--- src/rtl/p20_pkg.sv ---
//==============================================================================
// p20_pkg : shared state encoding and default timing for the button repeater
// Revision: 1.0
//==============================================================================
`default_nettype none

package p20_pkg;

  typedef enum logic [2:0] {
    IDLE       = 3'd0,
    PRESS_DB   = 3'd1,
    HELD_DELAY = 3'd2,
    REPEAT     = 3'd3,
    REL_DB     = 3'd4
  } chan_state_e;

  localparam int unsigned DEF_TICK_DIV           = 25000;
  localparam int unsigned DEF_DEBOUNCE_TICKS     = 10;
  localparam int unsigned DEF_REPEAT_DELAY_TICKS = 500;
  localparam int unsigned DEF_REPEAT_RATE_TICKS  = 100;

  function automatic int unsigned max3(input int unsigned a,
                                       input int unsigned b,
                                       input int unsigned c);
    int unsigned m;
    m = (a > b) ? a : b;
    return (m > c) ? m : c;
  endfunction

endpackage

`default_nettype wire

--- src/rtl/p20_button_channel.sv ---
//==============================================================================
// p20_button_channel : one button -- 2-FF sync, debounce, typematic repeat
// Revision: 1.0
//==============================================================================
`default_nettype none

module p20_button_channel
  import p20_pkg::*;
#(
  parameter int unsigned DEBOUNCE_TICKS     = DEF_DEBOUNCE_TICKS,
  parameter int unsigned REPEAT_DELAY_TICKS = DEF_REPEAT_DELAY_TICKS,
  parameter int unsigned REPEAT_RATE_TICKS  = DEF_REPEAT_RATE_TICKS
) (
  input  logic clk,
  input  logic reset,
  input  logic tick,
  input  logic button,
  output logic inc,
  output logic held
);

  localparam int unsigned CNT_MAX = max3(DEBOUNCE_TICKS, REPEAT_DELAY_TICKS, REPEAT_RATE_TICKS);
  localparam int unsigned CNT_W   = $clog2(CNT_MAX + 1);

  localparam logic [CNT_W-1:0] DB_LIM   = CNT_W'(DEBOUNCE_TICKS);
  localparam logic [CNT_W-1:0] DLY_LIM  = CNT_W'(REPEAT_DELAY_TICKS);
  localparam logic [CNT_W-1:0] RATE_LIM = CNT_W'(REPEAT_RATE_TICKS);
  localparam logic [CNT_W-1:0] CNT_SAT  = '1;

  logic             sync1_q, sync2_q;
  chan_state_e      state_q, state_d;
  chan_state_e      ret_q, ret_d;
  logic [CNT_W-1:0] cnt_q, cnt_d;
  logic [CNT_W-1:0] cnt_inc;
  logic             inc_q, inc_d;
  logic             held_q, held_d;
  logic             sync;

  assign sync    = sync2_q;
  assign cnt_inc = (cnt_q == CNT_SAT) ? cnt_q : cnt_q + CNT_W'(1);

  always_ff @(posedge clk or posedge reset) begin
    if (reset) begin
      sync1_q <= 1'b0;
      sync2_q <= 1'b0;
      state_q <= IDLE;
      ret_q   <= IDLE;
      cnt_q   <= '0;
      inc_q   <= 1'b0;
      held_q  <= 1'b0;
    end else begin
      sync1_q <= button;
      sync2_q <= sync1_q;
      state_q <= state_d;
      ret_q   <= ret_d;
      cnt_q   <= cnt_d;
      inc_q   <= inc_d;
      held_q  <= held_d;
    end
  end

  always_comb begin
    state_d = state_q;
    ret_d   = ret_q;
    cnt_d   = cnt_q;
    inc_d   = 1'b0;
    held_d  = held_q;
    unique case (state_q)
      IDLE: begin
        if (sync) begin
          state_d = PRESS_DB;
          cnt_d   = '0;
        end
      end
      PRESS_DB: begin
        if (!sync) begin
          state_d = IDLE;
          cnt_d   = '0;
        end else if (tick) begin
          cnt_d = cnt_inc;
          if (cnt_inc >= DB_LIM) begin
            state_d = HELD_DELAY;
            cnt_d   = '0;
            inc_d   = 1'b1;
            held_d  = 1'b1;
          end
        end
      end
      HELD_DELAY: begin
        if (!sync) begin
          state_d = REL_DB;
          ret_d   = HELD_DELAY;
          cnt_d   = '0;
        end else if (tick) begin
          cnt_d = cnt_inc;
          if (cnt_inc >= DLY_LIM) begin
            state_d = REPEAT;
            cnt_d   = '0;
            inc_d   = 1'b1;
          end
        end
      end
      REPEAT: begin
        if (!sync) begin
          state_d = REL_DB;
          ret_d   = REPEAT;
          cnt_d   = '0;
        end else if (tick) begin
          cnt_d = cnt_inc;
          if (cnt_inc >= RATE_LIM) begin
            cnt_d = '0;
            inc_d = 1'b1;
          end
        end
      end
      REL_DB: begin
        // A bounce back high resumes the interrupted phase from a fresh count.
        if (sync) begin
          state_d = ret_q;
          cnt_d   = '0;
        end else if (tick) begin
          cnt_d = cnt_inc;
          if (cnt_inc >= DB_LIM) begin
            state_d = IDLE;
            cnt_d   = '0;
            held_d  = 1'b0;
          end
        end
      end
      default: begin
        state_d = IDLE;
        cnt_d   = '0;
      end
    endcase
  end

  assign inc  = inc_q;
  assign held = held_q;

endmodule

`default_nettype wire

--- src/rtl/p20_button_repeat.sv ---
//==============================================================================
// p20_button_repeat : shared ms prescaler feeding hour/minute button channels
// Revision: 1.0
//==============================================================================
`default_nettype none

module p20_button_repeat
  import p20_pkg::*;
#(
  parameter int unsigned TICK_DIV           = DEF_TICK_DIV,
  parameter int unsigned DEBOUNCE_TICKS     = DEF_DEBOUNCE_TICKS,
  parameter int unsigned REPEAT_DELAY_TICKS = DEF_REPEAT_DELAY_TICKS,
  parameter int unsigned REPEAT_RATE_TICKS  = DEF_REPEAT_RATE_TICKS
) (
  input  logic clk,
  input  logic reset,
  input  logic hour_button,
  input  logic minute_button,
  output logic hour_inc,
  output logic minute_inc,
  output logic hour_held,
  output logic minute_held,
  output logic tick
);

  // TICK_DIV >= 2 keeps tick low during reset and never high two cycles running.
  localparam int unsigned PS_W = $clog2(TICK_DIV);

  logic [PS_W-1:0] ps_q, ps_d;
  logic            tick_w;

  assign tick_w = (ps_q == PS_W'(TICK_DIV - 1));

  always_comb begin
    ps_d = ps_q + PS_W'(1);
    if (tick_w) ps_d = '0;
  end

  always_ff @(posedge clk or posedge reset) begin
    if (reset) ps_q <= '0;
    else       ps_q <= ps_d;
  end

  p20_button_channel #(
    .DEBOUNCE_TICKS     (DEBOUNCE_TICKS),
    .REPEAT_DELAY_TICKS (REPEAT_DELAY_TICKS),
    .REPEAT_RATE_TICKS  (REPEAT_RATE_TICKS)
  ) u_hour (
    .clk    (clk),
    .reset  (reset),
    .tick   (tick_w),
    .button (hour_button),
    .inc    (hour_inc),
    .held   (hour_held)
  );

  p20_button_channel #(
    .DEBOUNCE_TICKS     (DEBOUNCE_TICKS),
    .REPEAT_DELAY_TICKS (REPEAT_DELAY_TICKS),
    .REPEAT_RATE_TICKS  (REPEAT_RATE_TICKS)
  ) u_minute (
    .clk    (clk),
    .reset  (reset),
    .tick   (tick_w),
    .button (minute_button),
    .inc    (minute_inc),
    .held   (minute_held)
  );

  assign tick = tick_w;

endmodule

`default_nettype wire
--- config.mk ---
export PLATFORM = asap7
export DESIGN_NAME = p20_button_repeat
export DESIGN_NICKNAME = d
export VERILOG_FILES = /design/src/rtl/p20_pkg.sv /design/src/rtl/p20_button_channel.sv /design/src/rtl/p20_button_repeat.sv
export SDC_FILE = /design/constraint.sdc
export NUM_CORES = 1
export LEC_CHECK = 0
export BUFFER_PORTS_ARGS = -buffer_cell BUFx2_ASAP7_75t_R
export CAP_MARGIN = 40
export CORE_MARGIN = 1
export CORE_UTILIZATION = 32
export CORNER = BC
export DETAILED_ROUTE_END_ITERATION = 10
export PLACE_DENSITY = 0.53
export SYNTH_ARGS = -nofsm -noshare
export SYNTH_HDL_FRONTEND = slang
export SYNTH_SLANG_ARGS = --single-unit
--- constraint.sdc ---
# times in ps, capacitances in fF
create_clock -name clk -period 300 [get_ports clk]
set_input_delay 30 -clock clk [delete_from_list [all_inputs] [get_ports clk]]
set_output_delay 30 -clock clk [all_outputs]
set_load 2 [all_outputs]
Word-level counts from Yosys, hierarchy flattened
Cells that the tools add are included.
Storage, ports and cells
  register bits: 53
  input bits: 4
  output and inout port bits: 5
  word-level logic and storage cells: 172
Operators by class
  add/subtract/negate cells: 3
  $lt $le $gt $ge: 6
  equality and inequality tests: 43
  muxes and demuxes: 91
  reduce and logical (&&, ||, !) cells: 14
Operators with widths (count)
  two-way mux 9 bit: 24
  one-hot mux 9 bit (5 select lines): 2
  two-way mux 3 bit: 26
  two-way mux 1 bit: 30
  != test 3 bit, second input constant: 10
  one-hot mux 3 bit (5 select lines): 2
  != test 2 bit, second input constant: 10
  adder 9 x 1 -> 9 bit, second input constant: 2
  equality test 9 bit, second input constant: 2
  >= comparator 9 x 4 -> 1 bit, second input constant: 2
  >= comparator 9 x 7 -> 1 bit, second input constant: 2
  >= comparator 9 bit, second input constant: 2
  != test 2 x 1 -> 1 bit, second input constant: 8
  AND reduction 8 bit: 2
  adder 15 x 1 -> 15 bit, second input constant: 1
  equality test 15 bit, second input constant: 1
  two-way mux 15 bit: 1
  AND reduction 7 bit: 2
  equality test 3 x 2 -> 1 bit, second input constant: 4
  one-hot mux 3 bit (2 select lines): 2
  AND reduction 3 bit: 4
  nonzero test 2 bit: 4
  equality test 3 x 1 -> 1 bit, second input constant: 2
  equality test 3 bit, second input constant: 2
  5 further kinds: 10

Longest topological paths before layout
  depth in word-level cells: 7
  gate-level depth with buffers: 8

Cells and area by module
A second synthesis with hierarchy kept.
Unflattened totals
  cell total of the unflattened synthesis: 335
  area, all modules: 47.327 um2
Modules (own cells, without submodules)
  p20_button_channel: times used 2, cells each 138, area each 18.648 um2
  p20_button_repeat: times used 1, cells each 59, area each 10.031 um2

Worst setup path before layout
Ideal clock, no wire load.
  path type: flip-flop to flip-flop
  start: register ps_q[0]
  end: register ps_q[14]
  setup time: 14.6 ps
  data arrival time: 227.1 ps
  slack: 58.3 ps
  cell stages (with the launch flop): 7
  cell sequence: DFFASRHQNx1 OR5x1 OR5x1 OR4x1 OR3x1 XNOR2x1 AND2x2
Between the ends
  word-level cells in the longest chain between the ends: 2
  elaborated cells between the ends (all ways): 3
  classes of those cells: 1 x add/sub; 1 x eq/ne; 1 x mux
Ends and longest elaborated chain
  start, declared: line p20_button_repeat.sv:29  | logic [PS_W-1:0] ps_q, ps_d;
  start signal, assigned: line p20_button_repeat.sv:41  | else ps_q <= ps_d;
  adder 15 x 1 -> 15 bit / equality test 15 bit (equally long branches): line p20_button_repeat.sv:35, p20_button_repeat.sv:32
  two-way mux 15 bit *: line p20_button_repeat.sv:36  | if (tick_w) ps_d = '0;
  named net ps_d[14]: line p20_button_repeat.sv:29
Mark *: on every way through the listed nets, which the timed path passes. The rest lies on a longest branch.
A chain may end at the register's enable or synchronous reset.

Worst setup path after layout
Ends and elaborated chain as after synthesis.

==> results.txt <==
The setup TNS after final layout came out at 0 ps. The sum of internal, switching and leakage power is a little under 900 µW. The global routing usage summed across all routing layers is 5.462%. Counting the buffers created by CTS gives 5.

The worst hold path begins at minute_button. The post-synthesis sequential element count came out at 51. The biggest area contributor in the post-synthesis netlist is DFFASRHQNx1_ASAP7_75t_R.

The worst setup path is launched from a register. The most used flip-flop cell after synthesis is DFFASRHQNx1_ASAP7_75t_R. The setup slack of the most critical reg-to-reg path is between 40 and 50 ps.

Dividing the detail-routed wire length by the instance count gives about 1.7 µm. The via count of the first global-routing pass is around 3.2k. The hold violation count in the final report is 0. The run finished with clean final reports. The number of iterations in the first detailed-routing pass is 4. The critical-path maximum fanout came out at 6. At the placement stage, the worst setup path has a slack of just under 50 ps. The post-route antenna net violation count came out at 0. The die is about 14 µm wide. After global routing the overflow that remains totals 0. The reg-to-reg endpoint is ps_q[14]. The floorplan row count came out at 45. The number of clock sinks came out at slightly above 50. The net count of the finished layout is between 400 and 500. The worst-case hold slack came out at roughly 4.9 ps. 0 antenna diodes ended up in the layout.

Clock-pin slew was measured on the worst setup and hold paths at between 20 and 25 ps. The total wire length came out at 904 µm. The number of levels the H-tree was split into is 2. In the synthesized netlist the async set-or-reset flop fraction comes to 100.0%.

The warning count from the yosys run is 1. The share of the synthesized area in the top cell type is 38.69%. The worst setup skew after layout came out at roughly 3.6 ps. The required arrival time at the worst endpoint is approximately 330 ps. At the pin with the least slew margin, the transition time is around 120 ps. Counting the fill cells in the layout gives between 700 and 800. Clock latency on the worst-skew pair, taken at its later pin, is about 45 ps.

The number of cells produced by synthesis is around 370. In the final layout, the multi-input gates occupy 27.16 µm². The highest clock rate came out at roughly 3900 MHz. The HPWL after detailed placement is ~670 µm. The terminating pin of the worst hold path is u_minute.sync1_q. Grouping stages by cell kind, the critical path spends the most delay in simple AND/OR/NAND/NOR gates. The placeable core region came out at between 150 and 200 µm². The maximum number of buffers from clock root to sink came out at 2. The area taken by flip-flops and latches came out at approximately 19 µm². The routed layout has between 3k and 4k vias. The worst max-slew margin expressed relative to the limit is a little over three fifths. The worst register-to-register path begins at ps_q[0]. The weighted congestion at the end of routability-driven global placement is 0.5235. Counting instances in the post-synthesis netlist gives the leading cell types as 51 x DFFASRHQNx1_ASAP7_75t_R, 47 x INVx1_ASAP7_75t_R, 31 x AND3x1_ASAP7_75t_R.

By startpoint and endpoint, the worst setup path is classified as reg2reg. The fraction of the cycle the final worst path needs is around 85%. In the post-synthesis netlist, the biggest area contributors are DFFASRHQNx1_ASAP7_75t_R 39%, AND3x1_ASAP7_75t_R 5.4%, NAND2x1_ASAP7_75t_R 4.6%. The initial core utilization came out at about a third. The largest net degree at the start of global routing is 52. Together, buffers and inverters on the worst path number 0.

Summing every instance area after synthesis gives around 50 µm². In this run the worst hold path is classified as in2reg. The most common cell in the synthesized netlist is DFFASRHQNx1_ASAP7_75t_R. The die area came out at approximately 210 µm². The number of distinct library cell variants in the gate-level netlist after synthesis came out at 38. After routing the design area is around 56 µm². Dividing the detail-routed via count by the number of cells gives 6.686. The sequential cell area fraction in the yosys report is roughly two fifths. Walking the worst path, the cells encountered are OR5x1 > OR5x1 > OR4x1 > OR3x1 > XNOR2x1 > AND2x2. The slowest stage of the critical path belongs to the cell DFFASRHQNx1_ASAP7_75t_R.

The cell depth of the worst flop-to-flop path came out at 6. The first-iteration detailed-routing DRC count came out at 85. The maximum VDD drop is roughly 3.2 mV. The global-route wire length before repair is 1517 µm. In this design, the stage delay of the slowest critical-path cell is around 60 ps. Setup repair after global routing left no endpoint under its margin.

The worst setup path is captured at a register. The tree is rooted in a BUFx4_ASAP7_75t_R. The number of input and output port buffers inserted came out at 8. The die span in y came out at around 14 µm. The share of cells above drive strength 1 is between 20% and 30%. The final count of negative-setup-slack endpoints is 0. By instance count, the cell type seen most on the critical path is OR5x1_ASAP7_75t_R.

The final critical delay including setup and external delays is approximately 260 ps. The remaining routing DRC violations came out at 0. TritonCTS built the clock tree. The placement-stage cell area came out at 54.51 µm². Each instance of the synthesized netlist takes up on average roughly 0.13 µm². The max-slew violation count is 0. The worst hold path stage count came out at 3. The number of cells upsized or downsized after cts is 0.

The synthesis-to-finish area growth is 11.50%. The power density of the placed cells is ~16,000 nW/µm². The standby leakage power is between 0.02 and 0.03 µW. The worst path setup slack after routing is 44.26 ps. Across the run, the number of max-cap violations was 0. The arrival time at the worst endpoint came out at 287 ps. The number of primary I/O pins came out at 9.
tightest hold or removal path: cells and delay by family:
| family | cells | cell delay, ps |
|---|---|---|
| buf+inv | 3 | 34 |
kinds of logic (layout without fill, tap and decap cells):
kind of cell	count (synthesis)	in the layout	synth area share (%)
flip-flops	51	51	38.69
other	1	51	0.08754
AND/OR/NAND/NOR	159	159	30.32
buffers and inverters	63	73	6.857
XOR/XNOR	15	15	4.844
AO/OA/AOI/OAI	83	83	19.20
placed cells by master, fill, tap and decap left out, types with 3 or more instances in the layout:
cell / instances
BUFx4_ASAP7_75t_R: 5
OR3x1_ASAP7_75t_R: 23
AO21x1_ASAP7_75t_R: 19
OR2x2_ASAP7_75t_R: 12
BUFx2_ASAP7_75t_R: 13
AND4x1_ASAP7_75t_R: 11
NAND2x1_ASAP7_75t_R: 26
TIEHIx1_ASAP7_75t_R: 51
OA21x2_ASAP7_75t_R: 16
NAND3x1_ASAP7_75t_R: 3
XNOR2x2_ASAP7_75t_R: 8
NOR3x1_ASAP7_75t_R: 5
INVx1_ASAP7_75t_R: 47
OAI21x1_ASAP7_75t_R: 12
AND3x1_ASAP7_75t_R: 31
AOI211x1_ASAP7_75t_R: 3
XOR2x2_ASAP7_75t_R: 6
AND5x1_ASAP7_75t_R: 4
AND2x2_ASAP7_75t_R: 18
OR5x1_ASAP7_75t_R: 7
AOI21x1_ASAP7_75t_R: 6
BUFx3_ASAP7_75t_R: 6
AO22x1_ASAP7_75t_R: 3
DFFASRHQNx1_ASAP7_75t_R: 51
OA22x2_ASAP7_75t_R: 4
OA211x2_ASAP7_75t_R: 3
AO32x1_ASAP7_75t_R: 12
OR4x1_ASAP7_75t_R: 9
NOR2x1_ASAP7_75t_R: 8
layer usage:
metal / share of wire (%) / vias to the layer above / wire length [µm] / GRT usage [%]
M7: 0 / - / 0 / 0
M4: 4.8 / 13 / 43 / 1.358
M1: - / 1381 / - / -
M5: 1.7 / 0 / 15 / 1.198
M2: 45 / 1999 / 407 / 13.56
M6: 0 / 0 / 0 / 0
M3: 48 / 97 / 437 / 10.49
worst max-delay path by stage:
stage | start | endpoint | slack [ps] | cells after the start
floorplan | ps_q[0] | ps_q[14] | 58 | 6
global placement | ps_q[0] | ps_q[14] | 51 | 6
detailed placement | u_minute.cnt_q[4] | u_minute.cnt_q[8] | 48 | 6
CTS | ps_q[0] | ps_q[14] | 45 | 6
global route | ps_q[0] | ps_q[14] | 38 | 6
finish | ps_q[0] | ps_q[14] | 44 | 6
cell type report:
type                            count  share of cell area, %
Inverter                           47                  3.690
Clock buffer                        7                  1.466
Multi-Input combinational cell    257                  48.76
Timing Repair Buffer               18                  2.512
Sequential cell                    51                  34.70
Tap cell                           90                  4.711
Clock inverter                      1                 0.1570
Tie cell                           51                  4.004
report_power, final:
part           internal, µW  total, µW  switching, µW
Sequential              218        282           63.4
Combinational           206        432            226
Clock                  69.1        154           85.1
Total                   493        867            374
per-stage QoR:
stage | instances | util (%)
floorplan | 422 | -
global placement | 510 | 36.13
detailed placement | 510 | 36.13
CTS | 522 | 36.92
global route | 522 | 36.92
finish | 522 | 36.92
state kept, by name, summed over array words and instances (netlist names):
register / flops
u_minute.held: 1
u_hour.cnt_q: 9
u_hour.sync1_q: 1
u_hour.state_q: 3
u_minute.cnt_q: 9
u_hour.sync: 1
u_minute.sync: 1
u_minute.inc: 1
u_minute.ret_q: 2
u_hour.held: 1
ps_q: 15
u_minute.state_q: 3
u_minute.sync1_q: 1
u_hour.ret_q: 2
u_hour.inc: 1
timing repair:
action | CTS | global route
hold buffers | 4 | 0
setup endpoints to repair | 0 | 0
setup buffers | 0 | 0
hold endpoints to repair | 2 | 0
No activity file was read; power rests on OpenSTA's default activity.
